`config.mk`:
```
export PLATFORM = asap7
export DESIGN_NAME = pipeline_controller
export DESIGN_NICKNAME = d
export VERILOG_FILES = /design/src/rtl/arm_pkg.sv /design/src/rtl/pipeline_controller_hazard_detect.sv /design/src/rtl/pipeline_controller.sv
export SDC_FILE = /design/constraint.sdc
export NUM_CORES = 1
export LEC_CHECK = 0
export CORE_ASPECT_RATIO = 2
export CORE_MARGIN = 1.5
export CORE_UTILIZATION = 45
export CORNER = BC
export CTS_BUF_LIST = BUFx4_ASAP7_75t_R BUFx8_ASAP7_75t_R
export CTS_CLUSTER_SIZE = 20
export DETAILED_ROUTE_END_ITERATION = 7
export DONT_BUFFER_PORTS = 1
export PLACE_DENSITY = 0.68
export SLEW_MARGIN = 20
export SYNTH_ARGS = -nofsm -noshare
export SYNTH_HDL_FRONTEND = slang
export SYNTH_HIERARCHICAL = 1
export SYNTH_MINIMUM_KEEP_SIZE = 0
export SYNTH_SLANG_ARGS = --single-unit
```
`constraint.sdc`:
```
# times in ps, capacitances in fF
create_clock -name clk -period 420 [get_ports clk]
set_input_delay 84 -clock clk [delete_from_list [all_inputs] [get_ports clk]]
set_output_delay 84 -clock clk [all_outputs]
set_load 10 [all_outputs]
```
`src/rtl/arm_pkg.sv`:
```
// Shared definitions for the ARM pipeline control slice: SRAM FSM encoding
// and default widths/latencies.
package arm_pkg;

  localparam int DEF_REG_W     = 4;
  localparam int DEF_SRAM_WAIT = 5;
  localparam int WAIT_CNT_W    = 4;

  typedef enum logic [1:0] {
    IDLE = 2'b00,
    WAIT = 2'b01,
    DONE = 2'b10
  } sram_state_t;

endpackage

```
`src/rtl/pipeline_controller_hazard_detect.sv`:
```
// RAW hazard equation between ID sources and EXE/MEM destinations.
// With forwarding only a load in EXE can still force a stall.
module hazard_detect
  import arm_pkg::*;
#(
  parameter int REG_W = DEF_REG_W
) (
  input  logic             fwd_en,
  input  logic             id_use_src1,
  input  logic             id_two_src,
  input  logic [REG_W-1:0] id_src1,
  input  logic [REG_W-1:0] id_src2,
  input  logic [REG_W-1:0] exe_dest,
  input  logic             exe_wb_en,
  input  logic             exe_mem_r_en,
  input  logic [REG_W-1:0] mem_dest,
  input  logic             mem_wb_en,
  output logic             hazard
);

  logic match_exe;
  logic match_mem;

  assign match_exe = (id_use_src1 && (id_src1 == exe_dest)) ||
                     (id_two_src  && (id_src2 == exe_dest));
  assign match_mem = (id_use_src1 && (id_src1 == mem_dest)) ||
                     (id_two_src  && (id_src2 == mem_dest));

  always_comb begin
    if (fwd_en) begin
      hazard = exe_mem_r_en && match_exe;
    end else begin
      hazard = (exe_wb_en && match_exe) || (mem_wb_en && match_mem);
    end
  end

endmodule

```
`src/rtl/pipeline_controller.sv`:
```
// Pipeline sequencing: SRAM wait-state freeze, branch flush, hazard stall
// (in that priority) plus saturating event counters.
module pipeline_controller
  import arm_pkg::*;
#(
  parameter int SRAM_WAIT = DEF_SRAM_WAIT,
  parameter int REG_W     = DEF_REG_W,
  parameter int CNT_W     = 16
) (
  input  logic             clk,
  input  logic             rst,
  input  logic             fwd_en,
  input  logic             id_use_src1,
  input  logic             id_two_src,
  input  logic [REG_W-1:0] id_src1,
  input  logic [REG_W-1:0] id_src2,
  input  logic [REG_W-1:0] exe_dest,
  input  logic             exe_wb_en,
  input  logic             exe_mem_r_en,
  input  logic             exe_b_taken,
  input  logic [REG_W-1:0] mem_dest,
  input  logic             mem_wb_en,
  input  logic             mem_r_en,
  input  logic             mem_w_en,
  output logic             sram_req,
  output logic             mem_done,
  output logic             freeze_all,
  output logic             stall_front,
  output logic             bubble_id_exe,
  output logic             flush_if_id,
  output logic [CNT_W-1:0] stall_cnt,
  output logic [CNT_W-1:0] flush_cnt,
  output logic [CNT_W-1:0] mem_wait_cnt
);

  sram_state_t           state_reg, state_next;
  logic [WAIT_CNT_W-1:0] wait_reg, wait_next;
  logic                  mem_access;
  logic                  freeze_raw;
  logic                  done_raw;
  logic                  hazard;

  assign mem_access = mem_r_en || mem_w_en;

  always_ff @(posedge clk or posedge rst) begin
    if (rst) begin
      state_reg <= IDLE;
      wait_reg  <= '0;
    end else begin
      state_reg <= state_next;
      wait_reg  <= wait_next;
    end
  end

  // The first freeze cycle is spent in IDLE, so WAIT covers SRAM_WAIT-1 cycles.
  always_comb begin
    state_next = state_reg;
    wait_next  = wait_reg;
    case (state_reg)
      IDLE: begin
        if (mem_access) begin
          wait_next  = WAIT_CNT_W'(SRAM_WAIT - 1);
          state_next = (SRAM_WAIT == 1) ? DONE : WAIT;
        end
      end
      WAIT: begin
        wait_next = wait_reg - 1'b1;
        if (wait_reg == 4'd1) begin
          state_next = DONE;
        end
      end
      DONE:    state_next = IDLE;
      default: state_next = IDLE;
    endcase
  end

  always_comb begin
    freeze_raw = 1'b0;
    done_raw   = 1'b0;
    case (state_reg)
      IDLE:    freeze_raw = mem_access;
      WAIT:    freeze_raw = 1'b1;
      DONE:    done_raw   = 1'b1;
      default: freeze_raw = 1'b0;
    endcase
  end

  hazard_detect #(.REG_W(REG_W)) u_hazard (
    .fwd_en       (fwd_en),
    .id_use_src1  (id_use_src1),
    .id_two_src   (id_two_src),
    .id_src1      (id_src1),
    .id_src2      (id_src2),
    .exe_dest     (exe_dest),
    .exe_wb_en    (exe_wb_en),
    .exe_mem_r_en (exe_mem_r_en),
    .mem_dest     (mem_dest),
    .mem_wb_en    (mem_wb_en),
    .hazard       (hazard)
  );

  // Outputs are forced low while reset is asserted, independent of inputs.
  assign freeze_all    = !rst && freeze_raw;
  assign sram_req      = freeze_all;
  assign mem_done      = !rst && done_raw;
  assign flush_if_id   = !rst && !freeze_raw && exe_b_taken;
  assign stall_front   = !rst && !freeze_raw && !exe_b_taken && hazard;
  assign bubble_id_exe = !rst && !freeze_raw && (exe_b_taken || hazard);

  logic [2:0]       evt;
  logic [CNT_W-1:0] cnt_reg [3];

  assign evt = {freeze_all, flush_if_id, stall_front};

  generate
    for (genvar gi = 0; gi < 3; gi++) begin : g_cnt
      always_ff @(posedge clk or posedge rst) begin
        if (rst) begin
          cnt_reg[gi] <= '0;
        end else if (evt[gi] && (cnt_reg[gi] != {CNT_W{1'b1}})) begin
          cnt_reg[gi] <= cnt_reg[gi] + 1'b1;
        end
      end
    end
  endgenerate

  assign stall_cnt    = cnt_reg[0];
  assign flush_cnt    = cnt_reg[1];
  assign mem_wait_cnt = cnt_reg[2];

endmodule

```
==> results.rst, run 1 <==
.. list-table::
   :header-rows: 1

   * - Metric
     - Value
   * - Result of the run
     - finished, final reports clean
   * - Synth cell types
     - 27
   * - Area taken by flip-flops and latches
     - 20.5 µm²
   * - Worst path buffer plus inverter count
     - 0
   * - GR Util M4
     - 0.0284
   * - Worst Setup End Kind
     - output pin
   * - Number of pins with negative max-slew slack in the final report
     - 0
   * - M3 layer wire length in the routed design
     - around 430 µm
   * - Remaining global-route overflow
     - 0
   * - Setup slack of the critical path after layout
     - between 100 and 150 ps
   * - Setup repair after global routing missed its margin
     - no
   * - Startpoint of the lowest-slack register-to-register path
     - mem_wait_cnt[1]$_DFFE_PP0P_
   * - Final worst hold slack
     - between 30 and 40 ps
   * - Post-route total power
     - ~670 µW
   * - Setup violations, final
     - 0
   * - FFs w/ async S/R, synth
     - 1.00
   * - Post CTS Setup Buffer Count
     - 0
   * - CTS sink count
     - 54
   * - Final weighted congestion of routability-driven global placement
     - around 0.58
   * - Placement Cell Area
     - between 40 and 50 µm²
   * - Power per cell area
     - between 10000 and 15000 nW/µm²
   * - DRC marker count from the first detailed-route iteration
     - 28
   * - Sequential Power Share
     - 0.410
   * - Sequential element share of the synthesized area
     - 0.459
   * - CP Data Arrival Time
     - roughly 210 ps
   * - Post-layout util
     - 0.522
   * - Slew headroom
     - 0.574
   * - Top library cells by usage in the layout, fill and taps aside
     - INVx1_ASAP7_75t_R, DFFASRHQNx1_ASAP7_75t_R, TIEHIx1_ASAP7_75t_R
   * - Category of the worst setup path launch point
     - input port
   * - Peak per-stage delay on the critical path
     - roughly 35 ps
   * - VDD IR max
     - 2.34 mV
   * - Core box area
     - between 90 and 100 µm²
   * - Hpwl dp
     - 687 µm
   * - Cts-stage hold buffer count
     - 0
   * - Classification of the worst-slack hold path
     - reg2reg
   * - Sum of routed wire length over all layers
     - around 850 µm
   * - Path type of the worst setup path
     - in2out
   * - I/O pin count
     - 81
   * - Most common cell after layout, fill and taps aside
     - INVx1_ASAP7_75t_R
   * - Maximum buffer depth of the clock tree
     - 2
   * - FF-to-FF End
     - mem_wait_cnt[14]$_DFFE_PP0P_
   * - Setup slack, reg-to-reg
     - roughly 190 ps
   * - Wire per inst
     - roughly 1.9 µm
   * - Worst-margin pin slew
     - about 140 ps
   * - TritonCTS Buffers
     - 5
   * - CTS Root Buffer Type
     - BUFx4_ASAP7_75t_R
   * - Max-cap viol count
     - 0
   * - Floorplan die area
     - roughly 170 µm²
   * - M4 layer wire length in the routed design
     - a little over 90 µm
   * - Post-route insts no fill
     - approximately 460
   * - Crit path cell chain
     - XNOR2x2, AND4x1, AND3x1, OR4x2, AND2x2, AND2x2
   * - Dpl ws
     - around 120 ps
   * - Routed M2 length
     - 258 µm
   * - Clk pwr share
     - 0.148
   * - Minimum period implied by the final worst setup slack
     - 298 ps
   * - Setup_tns
     - 0 ps
   * - First element of the critical path
     - id_src1[2]
   * - Wire length of the first global-routing pass
     - 1.34 mm
   * - Multi-input gate area in the final layout
     - 21.3 µm²
   * - Fraction of power spent switching nets
     - 0.476
   * - Reg2reg path depth
     - 5
   * - Fraction of final layout cells with drive strength greater than 1
     - 0.209
   * - Yosys warning count
     - 33
   * - Internal portion of total power
     - approximately 350 µW
   * - Final Instance Area
     - ~50 µm²
   * - Logic gate share of total power
     - 0.442
   * - GRT busiest layer
     - M3
   * - Remaining DRCs
     - 0
   * - Syn avg cell area
     - between 0.15 and 0.2 µm²
   * - Layout Skew
     - 4.88 ps
   * - Largest fanout on the critical path
     - 3
   * - Clock input transition at the sequential cells of the worst setup and hold paths
     - between 20 and 25 ps
   * - Number of global-route vias before repair
     - about 2700
   * - Buffers added on ports
     - 0
   * - Library cell contributing the largest single delay on the critical path
     - OR4x2_ASAP7_75t_R
   * - Number of nets with antenna violations after routing
     - 0
   * - M2 track demand over resource
     - 0.109
   * - Number of vias per cell
     - just over 6
   * - Total inserted antenna cells
     - 0
   * - Pin count of the biggest net entering global routing
     - 55
   * - Register bit total from synthesis
     - 54
   * - Area of the mapped netlist
     - around 45 µm²
   * - Leakage power figure
     - approximately 25 nW
   * - Die X-Extent
     - about 10 µm
   * - Placed cell count
     - about 450
   * - Fillcell total
     - between 500 and 600
   * - Count of H-tree levels built during CTS
     - 2
   * - Post-synthesis cell count
     - around 300
   * - Overall routing resource usage
     - 0.0612
   * - First-pass iteration count of the detailed router
     - 3
   * - Number of placement rows
     - 51
   * - Resized cells post-CTS
     - 0
   * - Die height
     - approximately 17 µm
   * - Switching power
     - 318 µW
   * - Relative area change from synthesis to final layout
     - 13.1%
   * - Initial Utilization
     - 0.462
   * - Most instantiated flip-flop cell in the synthesis netlist
     - DFFASRHQNx1_ASAP7_75t_R
   * - Number of hold violations in the final report
     - 0
   * - Crit. path cell count
     - 6
   * - Required time reported for the critical path endpoint
     - roughly 340 ps
   * - Clk Latency, worst-skew pair
     - between 40 and 50 ps
   * - M3 demand-to-capacity share in global routing
     - 0.131
   * - Vias
     - around 2800
   * - Final layout net count
     - 380
   * - Top Family by Delay on Critical Path
     - simple AND/OR/NAND/NOR gates
   * - CTS tree
     - built
   * - Dominant cell type by count on the critical path
     - AND2x2_ASAP7_75t_R
   * - Peak clock frequency supported by timing
     - 3.35 GHz
   * - Last element of the critical path
     - stall_front
   * - Final clock period utilization by the worst path
     - 0.710
==> layout make-up <==
type                    instances  share of cell area
multi-input cells             180               0.422
flip-flops and latches         54               0.406
well taps                     102              0.0589
inverters                      57              0.0494
tie cells                      54              0.0468
clock buffers                   6              0.0121
clock inverters                 2             0.00318
repair buffers                  1             0.00173
==> power by group through the flow <==
stage | combinational, mW | clock, mW | sequential (mW)
final | 0.296 | 0.0990 | 0.274
after floorplan | 0.283 | 0 | 0.273
after CTS | 0.298 | 0.102 | 0.274
after global placement | 0.295 | 0 | 0.279
after detailed placement | 0.297 | 0 | 0.280
after global routing | 0.306 | 0.106 | 0.278
==> worst reg2reg max path, stage delays in order, from the launching register on <==
cell	delay [ps]
DFFASRHQNx1_ASAP7_75t_R	56
OR5x1_ASAP7_75t_R	45
OR2x2_ASAP7_75t_R	27
OR4x2_ASAP7_75t_R	42
OR4x1_ASAP7_75t_R	35
XNOR2x1_ASAP7_75t_R	11
==> worst min path at each step <==
stage / from / end / slack (ps) / depth (start not counted)
floorplan: flush_cnt[15]$_DFFE_PP0P_ / flush_cnt[15]$_DFFE_PP0P_ / 38 / 1
global placement: flush_cnt[15]$_DFFE_PP0P_ / flush_cnt[15]$_DFFE_PP0P_ / 40 / 1
detailed placement: flush_cnt[15]$_DFFE_PP0P_ / flush_cnt[15]$_DFFE_PP0P_ / 40 / 1
CTS: flush_cnt[15]$_DFFE_PP0P_ / flush_cnt[15]$_DFFE_PP0P_ / 40 / 1
global route: flush_cnt[15]$_DFFE_PP0P_ / flush_cnt[15]$_DFFE_PP0P_ / 41 / 1
finish: flush_cnt[15]$_DFFE_PP0P_ / flush_cnt[15]$_DFFE_PP0P_ / 40 / 1
==> synthesized netlist by cell type (all sizes together), types with 4 or more instances <==
cell / count / area share
AOI21: 9 / 0.024
BUF: 4 / 0.0072
NAND2: 4 / 0.0078
OA21: 4 / 0.0091
NOR2: 21 / 0.041
OR2: 5 / 0.0098
DFFASRHQN: 54 / 0.46
AND4: 11 / 0.025
OR4: 19 / 0.044
INV: 57 / 0.056
OR3: 9 / 0.018
OAI21: 7 / 0.018
XNOR2: 47 / 0.17
AND3: 10 / 0.020
OR5: 7 / 0.018
AND2: 10 / 0.020
AO21: 7 / 0.014
==> routing by layer <==
layer,vias up,share of wire
M1,1016,-
M2,1566,0.30
M3,181,0.50
M4,57,0.11
M5,0,0.084
M6,0,0
M7,-,0
==> kinds of logic after synthesis <==
| logic type | after synthesis | synth area share |
|---|---|---|
| flops | 54 | 0.459 |
| simple gates | 99 | 0.214 |
| buf+inv | 61 | 0.0630 |
| xor+xnor | 47 | 0.172 |
| other cells | 1 | 0.000980 |
| compound gates | 34 | 0.0918 |
Note: power is estimated with default switching activity, not from simulation.
==> run 2: changes to the inputs <==
==> constraint.sdc (replaced) <==
# times in ps, capacitances in fF
create_clock -name clk -period 290 [get_ports clk]
set_input_delay 58 -clock clk [delete_from_list [all_inputs] [get_ports clk]]
set_output_delay 58 -clock clk [all_outputs]
set_load 10 [all_outputs]
==> results.rst, run 2 (same netlist as run 1, synthesis figures left out) <==
.. list-table::
   :header-rows: 1

   * - Metric
     - Value
   * - Result of the run
     - finished, final reports clean
   * - Vias
     - 2846 (+0.92%)
   * - Wire length of the first global-routing pass
     - 1.30 mm (-3.1%)
   * - Placement Cell Area
     - 49.8 µm² (+0.21%)
   * - Die X-Extent
     - 10.0 µm (unchanged)
   * - Crit path cell chain
     - XNOR2x2, AND4x1, AND3x1, OR4x2, AND2x2, AND2x2
   * - Required time reported for the critical path endpoint
     - 232 ps (-104 ps)
   * - First-pass iteration count of the detailed router
     - 2 (-1)
   * - Power per cell area
     - 19600 nW/µm² (+48%)
   * - CTS sink count
     - 54 (unchanged)
   * - Final layout net count
     - 381 (+0.26%)
   * - Area taken by flip-flops and latches
     - 20.5 µm² (unchanged)
   * - Remaining global-route overflow
     - 0 (unchanged)
   * - M3 layer wire length in the routed design
     - 422 µm (-1.6%)
   * - Minimum period implied by the final worst setup slack
     - about 240 ps
   * - Switching power
     - 462 µW (+45%)
   * - Cts-stage hold buffer count
     - 0 (unchanged)
   * - Leakage power figure
     - 24.9 nW (+1.1%)
   * - Final worst hold slack
     - 31.0 ps (-8.52 ps)
   * - Final Instance Area
     - 50.8 µm² (+0.58%)
   * - Setup violations, final
     - 0 (unchanged)
   * - M4 layer wire length in the routed design
     - 92 µm (+1.1%)
   * - Maximum buffer depth of the clock tree
     - 2 (unchanged)
   * - Setup repair after global routing missed its margin
     - no
   * - Top library cells by usage in the layout, fill and taps aside
     - INVx1_ASAP7_75t_R, DFFASRHQNx1_ASAP7_75t_R, TIEHIx1_ASAP7_75t_R
   * - CP Data Arrival Time
     - 187 ps (-27 ps)
   * - Most common cell after layout, fill and taps aside
     - INVx1_ASAP7_75t_R
   * - Number of pins with negative max-slew slack in the final report
     - 0 (unchanged)
   * - Sequential Power Share
     - 0.399 (-0.011)
   * - M2 track demand over resource
     - 0.107 (-0.00206)
   * - Routed M2 length
     - 254 µm (-1.6%)
   * - Placed cell count
     - 449 (+0.22%)
   * - Floorplan die area
     - 172 µm² (unchanged)
   * - Fillcell total
     - 533 (+0.76%)
   * - DRC marker count from the first detailed-route iteration
     - 47 (+68%)
   * - CTS Root Buffer Type
     - BUFx4_ASAP7_75t_R
   * - Number of global-route vias before repair
     - 2689 (-0.26%)
   * - Logic gate share of total power
     - 0.433 (-0.009)
   * - Core box area
     - 96.7 µm² (unchanged)
   * - Library cell contributing the largest single delay on the critical path
     - OR4x2_ASAP7_75t_R
   * - Final clock period utilization by the worst path
     - 0.844
   * - Clk pwr share
     - 0.168 (+0.020)
   * - Hpwl dp
     - 676 µm (-1.6%)
   * - Initial Utilization
     - 0.462 (unchanged)
   * - VDD IR max
     - 4.44 mV (+90%)
   * - Number of vias per cell
     - 6.23 (+0.70%)
   * - GR Util M4
     - 0.0255 (-0.00286)
   * - Wire per inst
     - 1.84 µm (-1.2%)
   * - Resized cells post-CTS
     - 0 (unchanged)
   * - Post-layout util
     - 0.525 (+0.00302)
   * - GRT busiest layer
     - M3
   * - Slew headroom
     - 0.611 (+0.0371)
   * - TritonCTS Buffers
     - 5 (unchanged)
   * - Max-cap viol count
     - 0 (unchanged)
   * - Worst-margin pin slew
     - 124 ps (-11.9 ps)
   * - Classification of the worst-slack hold path
     - in2reg
   * - Number of nets with antenna violations after routing
     - 0 (unchanged)
   * - Setup_tns
     - 0 ps (unchanged)
   * - Pin count of the biggest net entering global routing
     - 55 (unchanged)
   * - Clk Latency, worst-skew pair
     - 45 ps (about the same)
   * - Worst path buffer plus inverter count
     - 0 (unchanged)
   * - CTS tree
     - built
   * - M3 demand-to-capacity share in global routing
     - 0.127 (-0.00357)
   * - Number of hold violations in the final report
     - 0 (unchanged)
   * - Remaining DRCs
     - 0 (unchanged)
   * - Fraction of power spent switching nets
     - 0.465 (-0.0105)
   * - Internal portion of total power
     - 532 µW (+51%)
   * - Final weighted congestion of routability-driven global placement
     - 0.537 (-8.2%)
   * - Peak per-stage delay on the critical path
     - 35 ps (about the same)
   * - Post CTS Setup Buffer Count
     - 0 (unchanged)
   * - Overall routing resource usage
     - 0.0596 (-0.00160)
   * - Number of placement rows
     - 51 (unchanged)
   * - Largest fanout on the critical path
     - 3 (unchanged)
   * - I/O pin count
     - 81 (unchanged)
   * - Multi-input gate area in the final layout
     - 21.3 µm² (unchanged)
   * - Clock input transition at the sequential cells of the worst setup and hold paths
     - 23 ps (+2 ps)
   * - Buffers added on ports
     - 0 (unchanged)
   * - Peak clock frequency supported by timing
     - 4.08 GHz
   * - Sum of routed wire length over all layers
     - 842 µm (-0.94%)
   * - Die height
     - 17.1 µm (unchanged)
   * - Post-route insts no fill
     - 457 (+0.22%)
   * - Total inserted antenna cells
     - 0 (unchanged)
   * - Path type of the worst setup path
     - in2out
   * - Dominant cell type by count on the critical path
     - AND2x2_ASAP7_75t_R
   * - Count of H-tree levels built during CTS
     - 2 (unchanged)
   * - Layout Skew
     - 4.38 ps (-0.501 ps)
   * - Fraction of final layout cells with drive strength greater than 1
     - 0.214 (+0.00504)
   * - Top Family by Delay on Critical Path
     - simple AND/OR/NAND/NOR gates
   * - Worst Setup End Kind
     - output pin
   * - Relative area change from synthesis to final layout
     - 13.7%
   * - Category of the worst setup path launch point
     - input port
run 2: cell count changes in the layout (fill, tap and decap cells not counted):
| cell | change |
|---|---|
| INVx1_ASAP7_75t_R | -1 |
| BUFx8_ASAP7_75t_R | +2 |
| BUFx4_ASAP7_75t_R | -1 |
| BUFx3_ASAP7_75t_R | +1 |
run 2: final timing paths:
| path | end | from | slack, ps | cells past startpoint |
|---|---|---|---|---|
| worst max-delay path | stall_front | id_src1[2] | 45 | 6 |
| worst min-delay path | mem_wait_cnt[9]$_DFFE_PP0P_ | rst | 31 | 2 |
| worst max register to register | stall_cnt[11]$_DFFE_PP0P_ | stall_cnt[0]$_DFFE_PP0P_ | 58 | 5 |
| worst min register to register | flush_cnt[15]$_DFFE_PP0P_ | flush_cnt[15]$_DFFE_PP0P_ | 40 | 1 |
| max in group asynchronous | flush_cnt[10]$_DFFE_PP0P_ | rst | 223 | 2 |
| min in group asynchronous | stall_cnt[8]$_DFFE_PP0P_ | rst | 34 | 2 |
run 2: stage by stage:
stage | total power, mW | setup slack (ps)
2_1_floorplan | 0.805 | 37.9
3_3_place_gp | 0.834 | 38.1
3_5_place_dp | 0.837 | 35.3
4_1_cts | 1.00 | 45.1
5_1_grt | 1.02 | 42.8
6_report | 0.994 | 45.1
run 2: metal layers:
metal | part of all wire | vias to the layer above
M7 | 0 | -
M6 | 0 | 0
M5 | 0.087 | 0
M4 | 0.11 | 60
M3 | 0.50 | 185
M2 | 0.30 | 1584
M1 | - | 1017
run 2: power groups by stage:
stage / sequential (mW) / clock (mW) / combinational, mW
global route: 0.402 / 0.176 / 0.446
floorplan: 0.395 / 0 / 0.410
finish: 0.396 / 0.167 / 0.430
detailed placement: 0.404 / 0 / 0.433
global placement: 0.403 / 0 / 0.430
CTS: 0.396 / 0.171 / 0.434
run 2: final cells by class:
class | instances | area share
Clock buffer | 7 | 0.0169
Tie cell | 54 | 0.0465
Sequential cell | 54 | 0.403
Clock inverter | 1 | 0.00201
Inverter | 57 | 0.0494
Multi-Input combinational cell | 180 | 0.420
Tap cell | 102 | 0.0586
Timing Repair Buffer | 2 | 0.00345
run 2: worst register-to-register path, stage by stage, from the launching register on:
cell and delay [ps]:
DFFASRHQNx1_ASAP7_75t_R 55, OR4x1_ASAP7_75t_R 34, OR5x1_ASAP7_75t_R 41, OR4x1_ASAP7_75t_R 44
OR4x1_ASAP7_75t_R 35, XNOR2x1_ASAP7_75t_R 10
==> run 3: changes to the inputs <==
--- a/config.mk
+++ b/config.mk
@@ -13,7 +13,7 @@
 export CTS_CLUSTER_SIZE = 20
 export DETAILED_ROUTE_END_ITERATION = 7
 export DONT_BUFFER_PORTS = 1
-export PLACE_DENSITY = 0.68
+export PLACE_DENSITY = 0.7
 export SLEW_MARGIN = 20
 export SYNTH_ARGS = -nofsm -noshare
 export SYNTH_HDL_FRONTEND = slang
==> constraint.sdc (replaced) <==
# times in ps, capacitances in fF
create_clock -name clk -period 210 [get_ports clk]
set_input_delay 42 -clock clk [delete_from_list [all_inputs] [get_ports clk]]
set_output_delay 42 -clock clk [all_outputs]
set_load 10 [all_outputs]
==> results.rst, run 3 (same netlist as run 1, synthesis figures left out) <==
.. list-table::
   :header-rows: 1

   * - Metric
     - Value
   * - Result of the run
     - finished with violations
   * - Failing checks
     - negative setup slack
   * - Count of H-tree levels built during CTS
     - 2 (unchanged)
   * - CTS sink count
     - 54 (unchanged)
   * - Top library cells by usage in the layout, fill and taps aside
     - BUFx3_ASAP7_75t_R, INVx1_ASAP7_75t_R, DFFASRHQNx1_ASAP7_75t_R, TIEHIx1_ASAP7_75t_R, XNOR2x2_ASAP7_75t_R
   * - Category of the worst setup path launch point
     - flop
   * - Final weighted congestion of routability-driven global placement
     - 0.592 (+10%)
   * - TritonCTS Buffers
     - 5 (unchanged)
   * - Max-cap viol count
     - 0 (unchanged)
   * - DRC marker count from the first detailed-route iteration
     - 81 (+72%)
   * - Multi-input gate area in the final layout
     - 21.4 µm² (+0.21%)
   * - Fraction of final layout cells with drive strength greater than 1
     - 0.339 (+0.125)
   * - Number of placement rows
     - 51 (unchanged)
   * - I/O pin count
     - 81 (unchanged)
   * - Maximum buffer depth of the clock tree
     - 2 (unchanged)
   * - Remaining DRCs
     - 0 (unchanged)
   * - Total inserted antenna cells
     - 0 (unchanged)
   * - Core box area
     - 96.7 µm² (unchanged)
   * - Worst-margin pin slew
     - 170 ps (+45.2 ps)
   * - Buffers added on ports
     - 0 (unchanged)
   * - Cts-stage hold buffer count
     - 0 (unchanged)
   * - Wire length of the first global-routing pass
     - 1.46 mm (+12%)
   * - Final clock period utilization by the worst path
     - 1.03
   * - CP Data Arrival Time
     - 175 ps (-12 ps)
   * - Number of nets with antenna violations after routing
     - 0 (unchanged)
   * - M2 track demand over resource
     - 0.112 (+0.00463)
   * - Leakage power figure
     - 31.5 nW (+26%)
   * - Peak clock frequency supported by timing
     - 4.61 GHz
   * - Setup violations, final
     - 5 (+5)
   * - Clk Latency, worst-skew pair
     - 46 ps (about the same)
   * - Most common cell after layout, fill and taps aside
     - BUFx3_ASAP7_75t_R
   * - Number of pins with negative max-slew slack in the final report
     - 0 (unchanged)
   * - Number of global-route vias before repair
     - 3017 (+12%)
   * - Worst Setup End Kind
     - output pin
   * - First-pass iteration count of the detailed router
     - 4 (+2)
   * - Final worst hold slack
     - 0.877 ps (-30.1 ps)
   * - Routed M2 length
     - 260 µm (+2.4%)
   * - Path type of the worst setup path
     - reg2out
   * - Number of vias per cell
     - 5.81 (-6.8%)
   * - Hpwl dp
     - 745 µm (+10%)
   * - Fillcell total
     - 549 (+3.0%)
   * - Power per cell area
     - 25800 nW/µm² (+32%)
   * - Pin count of the biggest net entering global routing
     - 55 (unchanged)
   * - Required time reported for the critical path endpoint
     - 168 ps (-64 ps)
   * - Largest fanout on the critical path
     - 6 (+3)
   * - GRT busiest layer
     - M3
   * - Number of hold violations in the final report
     - 0 (unchanged)
   * - Setup repair after global routing missed its margin
     - yes
   * - Wire per inst
     - 1.73 µm (-6.0%)
   * - Slew headroom
     - 0.470 (-0.141)
   * - Post-layout util
     - 0.581 (+0.0557)
   * - Vias
     - 3008 (+5.7%)
   * - M3 demand-to-capacity share in global routing
     - 0.156 (+0.0284)
   * - Initial Utilization
     - 0.462 (unchanged)
   * - Minimum period implied by the final worst setup slack
     - ~220 ps
   * - Remaining global-route overflow
     - 0 (unchanged)
   * - Layout Skew
     - 4.16 ps (-0.223 ps)
   * - Floorplan die area
     - 172 µm² (unchanged)
   * - CTS Root Buffer Type
     - BUFx4_ASAP7_75t_R
   * - M3 layer wire length in the routed design
     - 496 µm (+18%)
   * - Relative area change from synthesis to final layout
     - 25.8%
   * - M4 layer wire length in the routed design
     - 103 µm (+12%)
   * - CTS tree
     - built
   * - Sum of routed wire length over all layers
     - 897 µm (+6.5%)
   * - Overall routing resource usage
     - 0.0669 (+0.00721)
   * - Setup slack of the critical path after layout
     - -6.70 ps (-51.8 ps)
   * - Die X-Extent
     - 10.0 µm (unchanged)
   * - Classification of the worst-slack hold path
     - in2async
   * - Area taken by flip-flops and latches
     - 20.5 µm² (unchanged)
   * - Die height
     - 17.1 µm (unchanged)
   * - Clock input transition at the sequential cells of the worst setup and hold paths
     - 25 ps (+2 ps)
   * - Final layout net count
     - 442 (+16%)
   * - GR Util M4
     - 0.0327 (+0.00715)
   * - VDD IR max
     - 6.28 mV (+41%)
## run 3: cell count changes in the layout (fill, tap and decap cells not counted), moves of 2 or more
cell / change
INVx2_ASAP7_75t_R: +2
OR4x2_ASAP7_75t_R: +2
INVx3_ASAP7_75t_R: +2
OR4x1_ASAP7_75t_R: -2
BUFx8_ASAP7_75t_R: -2
BUFx3_ASAP7_75t_R: +59
## run 3: path summary, 6_finish.rpt
path / slack [ps] / start / cells past startpoint / to
worst max-delay path: -7 / state_reg[1]$_DFFE_PP0P_ / 3 / bubble_id_exe
worst min-delay path: 0.9 / rst / 2 / stall_cnt[15]$_DFFE_PP0P_
worst max register to register: 1 / flush_cnt[1]$_DFFE_PP0P_ / 5 / flush_cnt[14]$_DFFE_PP0P_
worst min register to register: 40 / stall_cnt[15]$_DFFE_PP0P_ / 1 / stall_cnt[15]$_DFFE_PP0P_
max in group asynchronous: 152 / rst / 2 / flush_cnt[2]$_DFFE_PP0P_
min in group clk: 21 / mem_w_en / 3 / state_reg[0]$_DFFE_PP0P_
## run 3: final cells by class
cell class | count | share of cell area
multi-input cells | 180 | 0.380
flip-flops and latches | 54 | 0.365
repair buffers | 63 | 0.102
well taps | 102 | 0.0530
inverters | 57 | 0.0452
tie cells | 54 | 0.0421
clock buffers | 5 | 0.00909
clock inverters | 3 | 0.00338
## run 3: metal layers
layer / up-vias / share of wire
M7: - / 0
M6: 0 / 0
M5: 0 / 0.040
M4: 37 / 0.11
M3: 165 / 0.55
M2: 1668 / 0.29
M1: 1138 / -
## run 3: critical path, stage by stage (launching register included)
cell and delay, ps:
DFFASRHQNx1_ASAP7_75t_R 58, NOR2x1_ASAP7_75t_R 16, AO31x2_ASAP7_75t_R 24, OA21x2_ASAP7_75t_R 31
## run 3: power by group
group	switching, mW	internal (mW)	leakage (nW)
sequential	0.0674	0.448	6.40
combinational	0.472	0.276	24.6
clock	0.122	0.0634	0.495
## run 3: repair_timing
action	in CTS	in global routing
setup endpoints to repair	12	13
pin swaps	6	6
gates resized for setup	6	1
setup buffers	3	6
cloned	0	0
## run 3: through the flow
| step | setup TNS [ps] | setup WS, ps | instance area, µm² | instances | power, mW |
|---|---|---|---|---|---|
| after floorplan | -116 | -22.3 | 47.1 | 349 | 1.11 |
| after detailed placement | -158 | -19.0 | 54.4 | 501 | 1.25 |
| after global placement | -139 | -17.8 | 54.4 | 501 | 1.24 |
| after CTS | -26.1 | -6.39 | 55.6 | 512 | 1.44 |
| final | -27.5 | -6.70 | 56.1 | 518 | 1.45 |
| after global routing | -67.2 | -13.2 | 56.1 | 518 | 1.49 |
